**src/rtl/md_unit.sv**
```systemverilog
// Multi-cycle MIPS multiply/divide unit with architectural HI/LO registers.
// A single radix-2 shift-add / restoring shift-subtract datapath runs n steps, then one sign-fix cycle.
module md_unit #(
  parameter int n = 32
) (
  input  logic         clk,
  input  logic         rst_n,
  input  logic         start,
  input  logic [1:0]   op,
  input  logic [n-1:0] a,
  input  logic [n-1:0] b,
  input  logic         wr_hi,
  input  logic         wr_lo,
  input  logic [n-1:0] wdata,
  output logic [n-1:0] hi,
  output logic [n-1:0] lo,
  output logic         busy,
  output logic         done,
  output logic         dbz
);

  localparam int CW = $clog2(n + 1);

  typedef enum logic [1:0] {
    S_IDLE,
    S_RUN,
    S_FIX
  } state_t;

  state_t         r_state;
  state_t         w_next;
  logic [CW-1:0]  r_cnt;
  logic           r_div;
  logic           r_neg_q;
  logic           r_neg_r;
  logic           r_dbz_pend;
  logic [n-1:0]   r_opnd;
  logic [2*n-1:0] r_acc;
  logic [n-1:0]   r_hi;
  logic [n-1:0]   r_lo;
  logic           r_done;
  logic           r_dbz;

  // Operand magnitudes; op[0]=0 selects the signed variants.
  logic         w_signed;
  logic         w_a_neg;
  logic         w_b_neg;
  logic [n-1:0] w_a_mag;
  logic [n-1:0] w_b_mag;

  assign w_signed = ~op[0];
  assign w_a_neg  = w_signed & a[n-1];
  assign w_b_neg  = w_signed & b[n-1];
  assign w_a_mag  = w_a_neg ? -a : a;
  assign w_b_mag  = w_b_neg ? -b : b;

  // Multiply: upper half accumulates the multiplicand, carry shifts into bit 2n-1.
  // Divide: (n+1)-bit trial; its MSB is the borrow since the shifted remainder < 2*divisor.
  logic [n:0]     w_sum;
  logic [n:0]     w_trial;
  logic [2*n-1:0] w_prod_fix;
  logic [n-1:0]   w_quo_fix;
  logic [n-1:0]   w_rem_fix;

  assign w_sum      = {1'b0, r_acc[2*n-1:n]} + {1'b0, r_opnd};
  assign w_trial    = r_acc[2*n-1:n-1] - {1'b0, r_opnd};
  assign w_prod_fix = r_neg_q ? -r_acc : r_acc;
  assign w_quo_fix  = r_dbz_pend ? '1 : (r_neg_q ? -r_acc[n-1:0] : r_acc[n-1:0]);
  // With a zero divisor the remainder is |a|; re-applying the dividend sign restores a exactly.
  assign w_rem_fix  = r_neg_r ? -r_acc[2*n-1:n] : r_acc[2*n-1:n];

  // NOTE: every always_comb output gets a default first so no latch is inferred.
  always_comb begin
    w_next = r_state;
    case (r_state)
      S_IDLE:  if (start) w_next = S_RUN;
      S_RUN:   if (r_cnt == CW'(1)) w_next = S_FIX;
      S_FIX:   w_next = S_IDLE;
      default: w_next = S_IDLE;
    endcase
  end

  // NOTE: sequential state uses non-blocking assignments only, so all registers see pre-edge values.
  always_ff @(posedge clk or negedge rst_n) begin
    if (!rst_n) begin
      r_state    <= S_IDLE;
      r_cnt      <= '0;
      r_div      <= 1'b0;
      r_neg_q    <= 1'b0;
      r_neg_r    <= 1'b0;
      r_dbz_pend <= 1'b0;
      r_opnd     <= '0;
      r_acc      <= '0;
      r_hi       <= '0;
      r_lo       <= '0;
      r_done     <= 1'b0;
      r_dbz      <= 1'b0;
    end else begin
      r_state <= w_next;
      r_done  <= 1'b0;
      r_dbz   <= 1'b0;
      case (r_state)
        S_IDLE: begin
          if (wr_hi) r_hi <= wdata;
          if (wr_lo) r_lo <= wdata;
          if (start) begin
            r_div      <= op[1];
            r_cnt      <= CW'(n);
            r_neg_q    <= w_a_neg ^ w_b_neg;
            r_neg_r    <= w_a_neg;
            r_dbz_pend <= op[1] && (b == '0);
            r_acc      <= {{n{1'b0}}, (op[1] ? w_a_mag : w_b_mag)};
            r_opnd     <= op[1] ? w_b_mag : w_a_mag;
          end
        end
        S_RUN: begin
          r_cnt <= r_cnt - CW'(1);
          if (r_div) begin
            if (!w_trial[n]) r_acc <= {w_trial[n-1:0], r_acc[n-2:0], 1'b1};
            else             r_acc <= {r_acc[2*n-2:0], 1'b0};
          end else begin
            if (r_acc[0]) r_acc <= {w_sum, r_acc[n-1:1]};
            else          r_acc <= {1'b0, r_acc[2*n-1:1]};
          end
        end
        S_FIX: begin
          if (r_div) begin
            r_hi <= w_rem_fix;
            r_lo <= w_quo_fix;
          end else begin
            r_hi <= w_prod_fix[2*n-1:n];
            r_lo <= w_prod_fix[n-1:0];
          end
          r_done <= 1'b1;
          r_dbz  <= r_dbz_pend;
        end
        default: ;
      endcase
    end
  end

  assign hi   = r_hi;
  assign lo   = r_lo;
  assign busy = (r_state != S_IDLE);
  assign done = r_done;
  assign dbz  = r_dbz;

endmodule
```
**config.mk**
```make
export PLATFORM = asap7
export DESIGN_NAME = md_unit
export DESIGN_NICKNAME = d
export VERILOG_FILES = /design/src/rtl/md_unit.sv
export SDC_FILE = /design/constraint.sdc
export NUM_CORES = 1
export LEC_CHECK = 0
export ABC_AREA = 1
export BUFFER_PORTS_ARGS = -buffer_cell BUFx2_ASAP7_75t_R
export CELL_PAD_IN_SITES_DETAIL_PLACEMENT = 1
export CELL_PAD_IN_SITES_GLOBAL_PLACEMENT = 1
export CORE_ASPECT_RATIO = 1.1
export CORE_UTILIZATION = 45
export CORNER = BC
export DETAILED_ROUTE_END_ITERATION = 7
export GPL_ROUTABILITY_DRIVEN = 0
export GPL_TIMING_DRIVEN = 0
export HOLD_SLACK_MARGIN = 15.0
export PLACE_DENSITY_LB_ADDON = 0.05
export REMOVE_ABC_BUFFERS = 1
export SLEW_MARGIN = 20
export SYNTH_ARGS = -nofsm -noshare
export SYNTH_HDL_FRONTEND = slang
export SYNTH_SLANG_ARGS = --single-unit
```
**constraint.sdc**
```tcl
# times in ps, capacitances in fF
create_clock -name clk -period 433 [get_ports clk]
set_input_delay 108.25 -clock clk [delete_from_list [all_inputs] [get_ports clk]]
set_output_delay 108.25 -clock clk [all_outputs]
set_load 3 [all_outputs]
```
---- Word level (Yosys, flattened, before mapping) ----
Index checks and enable logic that the tools add are counted.
storage, ports and cells
  flip-flop bits (word level) ............. 174
  input port bits ......................... 103
  output and inout bits ................... 67
  logic and storage cells ................. 68
cells by class
  $add $sub $neg .......................... 8
  equal/unequal tests ..................... 7
  muxes and demuxes ....................... 26
  bitwise operators ....................... 4
  reduce and logical (&&, ||, !) cells .... 11
operator list
  operator               number
  $mux W32               11
  $mux W64               5
  $neg A32 Y32           4
  $pmux W32 S2           2
  $pmux W64 S2           1
  $neg A64 Y64           1
  $add A32 B32 Y33       1
  $sub A33 B32 Y33       1
  $logic_not A32 Y1      1
  $pmux W6 S2            1
  $reduce_and A2 Y1      5
  $ne A2 B2 Y1 const B   4
  $eq A6 B1 Y1 const B   1
  $mux W6                1
  $reduce_bool A2 Y1     3
  $sub A6 B1 Y6 const B  1
  $mux W2                2
  $pmux W2 S2            1
  $and A1 B1 Y1          2
  $eq A2 B1 Y1 const B   1
  $eq A2 B2 Y1 const B   1
  $logic_not A2 Y1       1
  $mux W1                2
  $logic_and A1 B1 Y1    1
  other kinds (2)        2

---- Depth between registers and ports, before layout ----
Gate-level depths: netlist (run 1).
  depth in word-level cells ............... 6
  depth in mapped cells ................... 16
  depth with buffers taken out ............ 15

---- Worst setup path before layout (run 1) ----
Ideal clock, no wire load.
  kind .................................... in2reg
  from .................................... input b[31]
  to ...................................... register r_acc[16]
  library setup time ...................... 15.5 ps
  data arrival time ....................... 278.2 ps
  required time ........................... 417.5 ps
  slack ................................... 139.3 ps
  stages .................................. 9
  path buffers ............................ 1
  cells stage by stage .................... INVx1 -> NOR2x1 -> INVx1 -> BUFx2 -> AOI21x1 -> XOR2x2 -> OAI21x1 -> AO21x1 -> AOI22x1
between the ends
  cells in the longest elaborated chain, start to end .. 5
ends and longest elaborated chain
  item                  line  text
  from (decl)           11    input logic [n-1:0] b,
  $and A1 B1 Y1         53    assign w_b_neg = w_signed & b[n-1];
  $mux W32              55    assign w_b_mag = w_b_neg ? -b : b;
  $mux W32              112   r_acc <= {{n{1'b0}}, (op[1] ? w_a_mag : w_b_mag)};
  $mux W64              106   if (start) begin
  $pmux W64 S2          102   case (r_state)
  to (signal assigned)  112
  to (signal assigned)  119   if (!w_trial[n]) r_acc <= {w_trial[n-1:0], r_acc[n-2:0], 1'b1};
  to (signal assigned)  120   else r_acc <= {r_acc[2*n-2:0], 1'b0};
  to (decl)             38    logic [2*n-1:0] r_acc;
No other way between the ends. The select of a mux whose other input is x is not followed.
A chain may end at the register's enable or synchronous reset.

---- Worst setup path after layout (run 1) ----
  from .................................... register r_div
  to ...................................... register r_hi[21] (netlist: hi[21])
between the ends
  cells in the longest elaborated chain, start to end .. 2
ends and longest elaborated chain
  item                    line  text
  from (decl)             33    logic r_div;
  from (signal assigned)  107   r_div <= op[1];
  $mux W32                127   if (r_div) begin
  $pmux W32 S2            102
  to (signal assigned)    104   if (wr_hi) r_hi <= wdata;
  to (signal assigned)    128   r_hi <= w_rem_fix;
  to (signal assigned)    131   r_hi <= w_prod_fix[2*n-1:n];
  to (decl)               39    logic [n-1:0] r_hi;
No other way between the ends.

==> results.toml, run 1 <==
[run_status]
status = "finished, violations left"
violations = "setup timing"

[timing]
maxSlewHeadroom_pct = 22.98
setup_viol = 1
fin_worst_skew_ps = 21.85
hold_violations = 0
max_freq_mhz = 2296
worst_pin_slew_ps = 246.5
rsz0062_at_grt = "true"
fin_crit_ps = 435.5
slew_violations = 0
fin_crit_sh_pct = 100.6
finalWorstSetupSlack_ps = -2.511

[route]
wire_per_inst_um = 2.996
vias = 25910
drc = 0
routed_via_density = 7.817
drtIter0Drc = 442
wl_m2_um = 3978
ant_nets = 0
wl_m3_um = 4941
dr_wl_m4_um = 824
dr.pass1.iters = 4
wl_um = 9933

[floorplan]
die_h_um = 30.07
core_area_um2 = 708.8
initial_core_util_pct = 45.48
dieArea_um2 = 827.5
die_w_um = 27.52
placementRows = 103
ios = 170

[critical_path]
cp.arrival_ps = 492
cp_top_family = "buffers and inverters"
rr_endpoint = "hi[21]$_DFFE_PN0P_"
path_buf_inv = 9
cpMostUsedCell = "BUFx10"
cp-end-kind = "flop"
timing.rr.start = "r_div$_DFFE_PN0P_"
cp_cell_sequence = "BUFx10, BUFx12, BUFx10, BUFx12, BUFx10, INVx8, BUFx16f, NAND2x1, AND2x2, INVx1, OAI21x1, AO21x1, INVx1, OA21x2, NOR2x1, AND2x2, OAI21x1"
cp_slowest_cell = "DFFASRHQNx1"
cp-start-kind = "flop"
reg2regPathDepth = 17
max_stage_delay_ps = 55
crit_type = "reg -> reg"
reg2reg_slack_ps = -3
required_ps = 489
cp_max_fo = 37

[clock_tree]
cts_tree = "done"
htreeDepth = 4
cts_max_path_buffers = 2
clkTransAtPathRegs_ps = 12
insertion_delay_ps = 77
holdBufCountCts = 0
cts-buffers-inserted = 17
clock-root-buffer = "BUFx8"
numClockSinks = 174

[global_routing]
grt_max_degree = 52
grt_pass1_wl_um = 14420
grt_pass1_vias = 23790
overflow = 0
grtUsageTotal_pct = 14.30

[synthesis]
synth_top_area_share_pct = 20.46
synth_flop_cell = "DFFASRHQNx1"
syn_area_um2 = 322.3
synthDistinctLibCells = 45
ys_seq_area_share_pct = 20.46
synth_most_common_cell = "INVx1"
yosys_register_bits = 174
synth_async_sr_flop_share_pct = 100.0
synth_area_per_cell_um2 = 0.1138
synth_common_cells = "INVx1, NAND2x1, NOR2x1"
synth.area.top_cells = "DFFASRHQNx1, AOI21x1, OAI21x1"
yosys.area.top_type = "DFFASRHQNx1"
syn-instance-count = 2832
ys_warn_count = 1

[layout]
syn_to_final_growth_pct = 8.504
n_fill_cell = 5155
design_area_um2 = 349.8
num_antenna_cells = 0
drive_above_1_share_pct = 23.29
final_nets = 3149

[pwr]
p_leak_nw = 196.2
design_power_total_mw = 10.15
vdd_ir_drop_max_mv = 8.754
power_density_mw_per_mm2 = 29030

[run]
maxCapViolCount = 0

[min_path]
holdPathEnd = "lo[12]$_DFFE_PN0P_"
hold_start = "lo[12]$_DFFE_PN0P_"
min_path_type = "reg -> reg"
hold_depth = 1

[placement]
portBuffers = 169
dpl_cell_area_um2 = 341.0
dp_hpwl_um = 8069
==> flip-flops by register name, summed over array words and instances, names as in the netlist <==
register    cells
dbz             1
r_state         2
r_dbz_pend      1
r_div           1
hi             32
r_cnt           6
done            1
r_opnd         32
r_neg_q         1
lo             32
r_neg_r         1
r_acc          64
==> logic make-up after synthesis <==
kind of cell / Yosys count / share of synthesized area, %
AOI/OAI and AO/OA: 969 / 32.53
other: 1 / 0.01357
xor gates and xnor gates: 200 / 9.973
and+or+nand+nor: 923 / 26.72
buffers and inverters: 555 / 9.847
adders and majority gates: 10 / 0.4523
DFF: 174 / 20.46
==> how the worst max path moves through the flow <==
stage                                 from                      to  cells past startpoint
detailed placement                   op[1]  r_opnd[26]$_DFFE_PN0P_                      6
CTS                 r_state[0]$_DFFE_PN0P_   r_acc[31]$_DFFE_PN0P_                      6
floorplan                r_div$_DFFE_PN0P_      hi[29]$_DFFE_PN0P_                     11
finish                   r_div$_DFFE_PN0P_      hi[21]$_DFFE_PN0P_                     17
global route         r_acc[31]$_DFFE_PN0P_   r_acc[63]$_DFFE_PN0P_                     14
global placement         r_div$_DFFE_PN0P_      hi[29]$_DFFE_PN0P_                     11
==> layout make-up <==
class / count / area, um^2 / area share, %
Tap cell: 258 / 7.523 / 2.151
Inverter: 382 / 17.16 / 4.906
Timing Repair Buffer: 193 / 18.14 / 5.186
Clock buffer: 21 / 6.065 / 1.734
Multi-Input combinational cell: 2102 / 224.8 / 64.27
Sequential cell: 174 / 65.96 / 18.86
Tie cell: 174 / 7.611 / 2.176
Clock inverter: 11 / 2.522 / 0.7212
==> cell usage in the layout, fill, tap and decap left out, types with 3 or more instances in the layout <==
cell type / count
OAI22x1: 12
BUFx16f: 25
DFFASRHQNx1: 174
AND2x2: 112
NOR2x1: 294
BUFx10: 6
BUFx12: 5
OR2x2: 15
TIEHIx1: 174
INVx5: 4
NAND2x1: 315
OR5x1: 5
MAJx2: 8
AOI22x1: 16
AOI21x1: 261
XNOR2x1: 3
AND4x1: 24
INVx2: 14
OA22x2: 4
AND3x1: 67
OAI21x1: 257
XOR2x2: 128
OR4x1: 13
OA21x2: 90
NOR2x2: 9
AO32x1: 4
BUFx8: 4
CKINVDCx6p67: 4
AO221x1: 21
NAND2x2: 31
AO21x1: 296
INVx3: 6
NAND3x1: 27
AO22x1: 4
XNOR2x2: 67
INVx1: 362
BUFx2: 168
NOR3x1: 7
==> per-layer routing <==
layer	vias to the layer above	global-route usage, %	share of wire [%]
M1	9457	-	-
M2	14970	33.74	40
M7	-	0	0
M3	1355	29.98	50
M5	0	2.214	1.9
M6	0	0	0
M4	130	3.360	8.3
==> report_power, final <==
part           switching [mW]  internal (mW)
clock                   0.319          0.433
combinational            4.32           3.30
sequential              0.725           1.05
total                    5.36           4.79
==> stage by stage <==
step           setup TNS [ps]  worst slack [ps]  std cells  utilization, %  hold WS [ps]
3_5_place_dp            -1487            -88.11       3282           48.11         38.16
4_1_cts                     0            0.8707       3316           49.36         38.38
5_1_grt                -2.444            -1.355       3315           49.34         38.48
2_1_floorplan          -19299            -263.6       2832               -         36.90
3_3_place_gp           -54251            -590.4       3259           47.25         37.98
6_report               -2.511            -2.511       3315           49.34         38.09
==> repair_timing <==
action | 4_1_cts | 5_1_grt
setup endpoints to repair | 52 | 16
setup buffers | 2 | 0
gates cloned | 0 | 0
resized for setup | 6 | 6
pin swaps | 1 | 1
No activity file was read; power rests on OpenSTA's default activity.
==> run 2: changes to the inputs <==
PLACE_DENSITY_LB_ADDON = 0.1   (was 0.05)
==> run 2 against run 1 <==
  * The flow now finishes without violations
  * Die area is the same
  * Worst hold slack got worse by 3.0 ps
  * Register-to-register slack better by 7 ps
  * Flip-flop and latch count unchanged
  * Combinational power about the same
  * Clock skew shrank 7.7 ps
  * First-iteration DRC count decreased by 17%
  * Wire length decreased by 0.67%
==> results.toml, run 2 (same netlist as run 1, synthesis figures left out) <==
[global_routing]
overflow = 0
grt_pass1_vias = 23970
grt_max_degree = 62
grt_pass1_wl_um = 14370
grtUsageTotal_pct = 14.16

[clock_tree]
cts-buffers-inserted = 17
numClockSinks = 174
clock-root-buffer = "BUFx8"
clkTransAtPathRegs_ps = 12
cts_tree = "done"
htreeDepth = 4
holdBufCountCts = 0
insertion_delay_ps = 70
cts_max_path_buffers = 2

[critical_path]
cp-end-kind = "flop"
startpoint = "r_div$_DFFE_PN0P_"
cp.arrival_ps = 473
cpMostUsedCell = "BUFx10"
cp_cell_sequence = "BUFx10, BUFx10, BUFx6f, BUFx12, BUFx10, INVx8, BUFx16f, BUFx16f, NAND2x1, AND2x2, INVx1, OAI21x1, AO21x1, INVx1, OA21x2, NOR2x1, AND2x2, OAI21x1"
cp.depth = 18
crit_type = "reg -> reg"
rr_endpoint = "hi[21]$_DFFE_PN0P_"
reg2reg_slack_ps = 4
required_ps = 477
cp-start-kind = "flop"
path_buf_inv = 10
max_stage_delay_ps = 50
cp_slowest_cell = "DFFASRHQNx1"
timing.rr.start = "r_div$_DFFE_PN0P_"
reg2regPathDepth = 18
endpoint = "hi[21]$_DFFE_PN0P_"
cp_max_fo = 24
cp_top_family = "buffers and inverters"

[pwr]
power_density_mw_per_mm2 = 28840
combPwrFrac_pct = 75.4
switching_share_pct = 53.25
internal_power_mw = 4.741
pwr-share-clk_pct = 7.1
vdd_ir_drop_max_mv = 8.437
seq_power_share_pct = 17.5
switching_power_mw = 5.400
design_power_total_mw = 10.14
p_leak_nw = 198.0

[timing]
fin_setup_tns_ps = 0
fin_crit_sh_pct = 98.99
maxSlewHeadroom_pct = 38.17
hold_violations = 0
slew_violations = 0
fin_worst_skew_ps = 14.17
fin_crit_ps = 428.6
worst_pin_slew_ps = 197.8
setup_viol = 0
max_freq_mhz = 2333
rsz0062_at_grt = "false"

[layout]
syn_to_final_growth_pct = 9.091
fin_util_pct = 49.61
mostFrequentLayoutCells = "INVx1, NAND2x1, AO21x1, NOR2x1, AOI21x1"
final_nets = 3162
design_area_um2 = 351.7
drive_above_1_share_pct = 23.52
n_fill_cell = 5126
mostFrequentLayoutCell = "INVx1"
num_antenna_cells = 0
largest_reg_flops = 64
top_register = "r_acc"

[run]
maxCapViolCount = 0

[route]
dr.pass1.iters = 5
drc = 0
routed_via_density = 7.811
wl_um = 9866
ant_nets = 0
wire_per_inst_um = 2.965
drtIter0Drc = 365
vias = 26000

[floorplan]
dieArea_um2 = 827.5
ios = 170
initial_core_util_pct = 45.48
die_w_um = 27.52
core_area_um2 = 708.8
die_h_um = 30.07
placementRows = 103

[placement]
dp_hpwl_um = 8046
portBuffers = 169
dpl_cell_area_um2 = 341.5

[min_path]
min_path_type = "in -> async"

[run_status]
status = "finished, final reports clean"
==> run 2: cell types whose count changed in the layout (fill, tap and decap cells not counted), sizes merged <==
cell / delta
BUF: +7
NAND2: +2
INV: +1
CKINVDC: +3
==> run 2: final cells by class <==
class	count	area (um^2)	share of cell area (%)
timing repair buffer	204	19.60	5.572
tap	258	7.523	2.139
sequential	174	65.96	18.76
multi-input combinational	2104	225.0	63.97
tie	174	7.611	2.164
inverter	382	17.13	4.872
clock buffer	17	5.307	1.509
clock inverter	15	3.572	1.016
==> run 2: worst reg2reg max path: cells and delay by family (launching register included) <==
family          cells  stage delay [ps]
compound gates      4               65
simple gates        4               73
buf+inv            10              217
flops               1               50
==> run 2: layer usage <==
metal  routed length (um)  track usage [%]
M5                    275            2.849
M2                   3886            33.09
M4                    806            3.374
M3                   4898            29.43
M7                      0                0
M6                      0                0
==> run 2: what timing repair did <==
item	CTS	global route
gates resized for setup	2	9
setup endpoints to repair	23	38
pin swaps	0	3
setup buffers	1	9
cloned	0	2
==> run 2: stage by stage <==
| step | setup WS (ps) | instances | hold WS (ps) |
|---|---|---|---|
| after global routing | 0.2613 | 3328 | 31.55 |
| after CTS | 0.2909 | 3317 | 31.60 |
| after floorplan | -263.6 | 2832 | 36.90 |
| after detailed placement | -82.79 | 3284 | 38.25 |
| after global placement | -564.2 | 3259 | 37.81 |
| final | 4.369 | 3328 | 35.05 |
==> run 2: worst min path at each step <==
stage                  startpoint                      to  slack, ps  depth (start not counted)
3_3_place_gp   lo[12]$_DFFE_PN0P_      lo[12]$_DFFE_PN0P_         38                          1
4_1_cts                     rst_n  r_opnd[26]$_DFFE_PN0P_         32                          1
3_5_place_dp   lo[12]$_DFFE_PN0P_      lo[12]$_DFFE_PN0P_         38                          1
2_1_floorplan  lo[12]$_DFFE_PN0P_      lo[12]$_DFFE_PN0P_         37                          1
6_report                    rst_n  r_opnd[26]$_DFFE_PN0P_         35                          1
5_1_grt                     rst_n  r_opnd[26]$_DFFE_PN0P_         32                          1
==> run 2: power by group through the flow <==
stage | registers [mW] | clock network (mW) | logic [mW]
global placement | 1.88 | 0 | 7.63
global route | 1.79 | 0.753 | 7.92
floorplan | 1.69 | 0 | 6.56
finish | 1.77 | 0.725 | 7.65
CTS | 1.76 | 0.730 | 7.60
detailed placement | 1.77 | 0 | 7.58
==> run 3: changes to the inputs <==
--- a/config.mk
+++ b/config.mk
@@ -19,2 +19,3 @@
 export PLACE_DENSITY_LB_ADDON = 0.1
+export RECOVER_POWER = 100
 export REMOVE_ABC_BUFFERS = 1
==> constraint.sdc (replaced) <==
# times in ps, capacitances in fF
create_clock -name clk -period 433 [get_ports clk]
set_input_delay 0 -clock clk [delete_from_list [all_inputs] [get_ports clk]]
set_output_delay 0 -clock clk [all_outputs]
set_load 3 [all_outputs]
==> run 3 against run 2 <==
  * Cell area rose by 11%
  * Via count grew 12%
  * Utilization grew 5.6 points
  * Sequential share of layout area is 1.9 points lower
  * Register-to-register slack is essentially flat
  * Final cell count rose by 17%
  * Combinational power increased by 5.0%
  * Clock skew grew 4.5 ps
  * Clock power increased by 1%
  * First-iteration DRC count rose by 30%
  * Highest routed layer unchanged
==> results.toml, run 3 (same netlist as run 1, synthesis figures left out) <==
[floorplan]
placementRows = 103
ios = 170
initial_core_util_pct = 45.48
die_w_um = 27.52
core_area_um2 = 708.8
dieArea_um2 = 827.5
die_h_um = 30.07

[clock_tree]
clkTransAtPathRegs_ps = 13
cts_tree = "done"
clock-root-buffer = "BUFx8"
cts-buffers-inserted = 17
numClockSinks = 174
cts_max_path_buffers = 2
htreeDepth = 4
insertion_delay_ps = 76

[layout]
largest_reg_flops = 64
fin_util_pct = 55.22
top_register = "r_acc"
final_nets = 3724
mostFrequentLayoutCell = "BUFx2"
drive_above_1_share_pct = 35.41
num_antenna_cells = 0
syn_to_final_growth_pct = 21.43
mostFrequentLayoutCells = "BUFx2, INVx1, NAND2x1, AO21x1, NOR2x1"
design_area_um2 = 391.4

[route]
routed_via_density = 7.515
ant_nets = 0
wire_per_inst_um = 2.903
vias = 29230
drc = 0
wl_um = 11290
dr.pass1.iters = 4
drtIter0Drc = 475

[global_routing]
grtUsageTotal_pct = 16.27
grt_max_degree = 62
grt_pass1_wl_um = 16560
overflow = 0
grt_pass1_vias = 27500

[run_status]
status = "finished, final reports clean"

[critical_path]
rr_endpoint = "r_acc[35]$_DFFE_PN0P_"
crit_type = "reg -> reg"
cp.arrival_ps = 473
cp_max_fo = 33
reg2reg_slack_ps = 4
cp-start-kind = "flop"
reg2regPathDepth = 12
timing.rr.start = "r_acc[42]$_DFFE_PN0P_"
cp-end-kind = "flop"
required_ps = 478

[pwr]
power_density_mw_per_mm2 = 26950
p_leak_nw = 222.3
vdd_ir_drop_max_mv = 10.24

[min_path]
hold_depth = 9
holdPathEnd = "lo[29]$_DFFE_PN0P_"
hold_start = "wdata[29]"
min_path_type = "in -> reg"

[timing]
fin_crit_sh_pct = 98.98
rsz0062_at_grt = "false"
max_freq_mhz = 2333
finalWorstSetupSlack_ps = 4.405
fin_crit_ps = 428.6
worst_pin_slew_ps = 281.2
setup_viol = 0
fin_setup_tns_ps = 0
hold_violations = 0
fin_worst_skew_ps = 18.67
slew_violations = 0
maxSlewHeadroom_pct = 12.13

[placement]
dpl_cell_area_um2 = 341.5
post-place-ws_ps = -6.145
portBuffers = 169
dp_hpwl_um = 8046

[run]
maxCapViolCount = 0
[run 3: cell type report]
cell class / count / area [um^2]
Clock inverter: 15 / 3.572
Tie cell: 174 / 7.611
Timing Repair Buffer: 768 / 59.57
Fill cell: 5608 / 317.4
Tap cell: 258 / 7.523
Clock buffer: 17 / 5.307
Sequential cell: 174 / 65.96
Inverter: 382 / 17.06
Multi-Input combinational cell: 2102 / 224.8
[run 3: how the worst max path moves through the flow]
stage | depth (start not counted) | endpoint | start
floorplan | 11 | hi[29]$_DFFE_PN0P_ | r_div$_DFFE_PN0P_
global placement | 11 | hi[29]$_DFFE_PN0P_ | r_div$_DFFE_PN0P_
detailed placement | 18 | hi[25]$_DFFE_PN0P_ | r_div$_DFFE_PN0P_
CTS | 14 | r_acc[60]$_DFFE_PN0P_ | r_acc[31]$_DFFE_PN0P_
global route | 18 | hi[21]$_DFFE_PN0P_ | r_div$_DFFE_PN0P_
finish | 12 | r_acc[35]$_DFFE_PN0P_ | r_acc[42]$_DFFE_PN0P_
[run 3: per-stage QoR]
step           cells  power [mW]  hold WS [ps]
2_1_floorplan   2832       8.248        -16.90
3_3_place_gp    3259       9.512         18.33
3_5_place_dp    3284       9.348        -2.876
4_1_cts         3882       10.44         15.02
5_1_grt         3890       10.87         15.16
6_report        3890       10.55         15.27
[run 3: timing repair]
item	CTS	global route
hold endpoints to repair	306	8
hold buffers	565	8
resized for setup	1	9
endpoints found under the setup margin	14	34
setup buffers	1	0
pin swaps	0	3
[run 3: worst max-delay path: stages (launching register included)]
cell and delay, ps:
DFFASRHQNx1 86, INVx1 40, NAND2x1 26, AOI21x1 19, AOI21x1 17, OAI21x1 15, INVx1 12, AOI21x1 13
OAI21x1 15, NAND2x2 72, NAND2x1 33, AOI21x1 14, OAI21x1 10
[run 3: power breakdown]
| group | leakage [nW] | internal (mW) | switching (mW) | total (mW) |
|---|---|---|---|---|
| Clock | 6.93 | 0.396 | 0.336 | 0.732 |
| Sequential | 20.0 | 1.05 | 0.729 | 1.78 |
| Combinational | 195 | 3.58 | 4.45 | 8.03 |
| Total | 222 | 5.03 | 5.52 | 10.5 |
[run 3: per-layer routing]
metal / wire [um] / vias up / share of wire (%) / GRT usage (%)
M3: 5831 / 1750 / 52 / 35.59
M1: - / 10610 / - / -
M5: 415 / 0 / 3.7 / 4.123
M6: 0 / 0 / 0 / 0
M7: 0 / - / 0 / 0
M4: 893 / 216 / 7.9 / 3.124
M2: 4152 / 16660 / 37 / 35.83
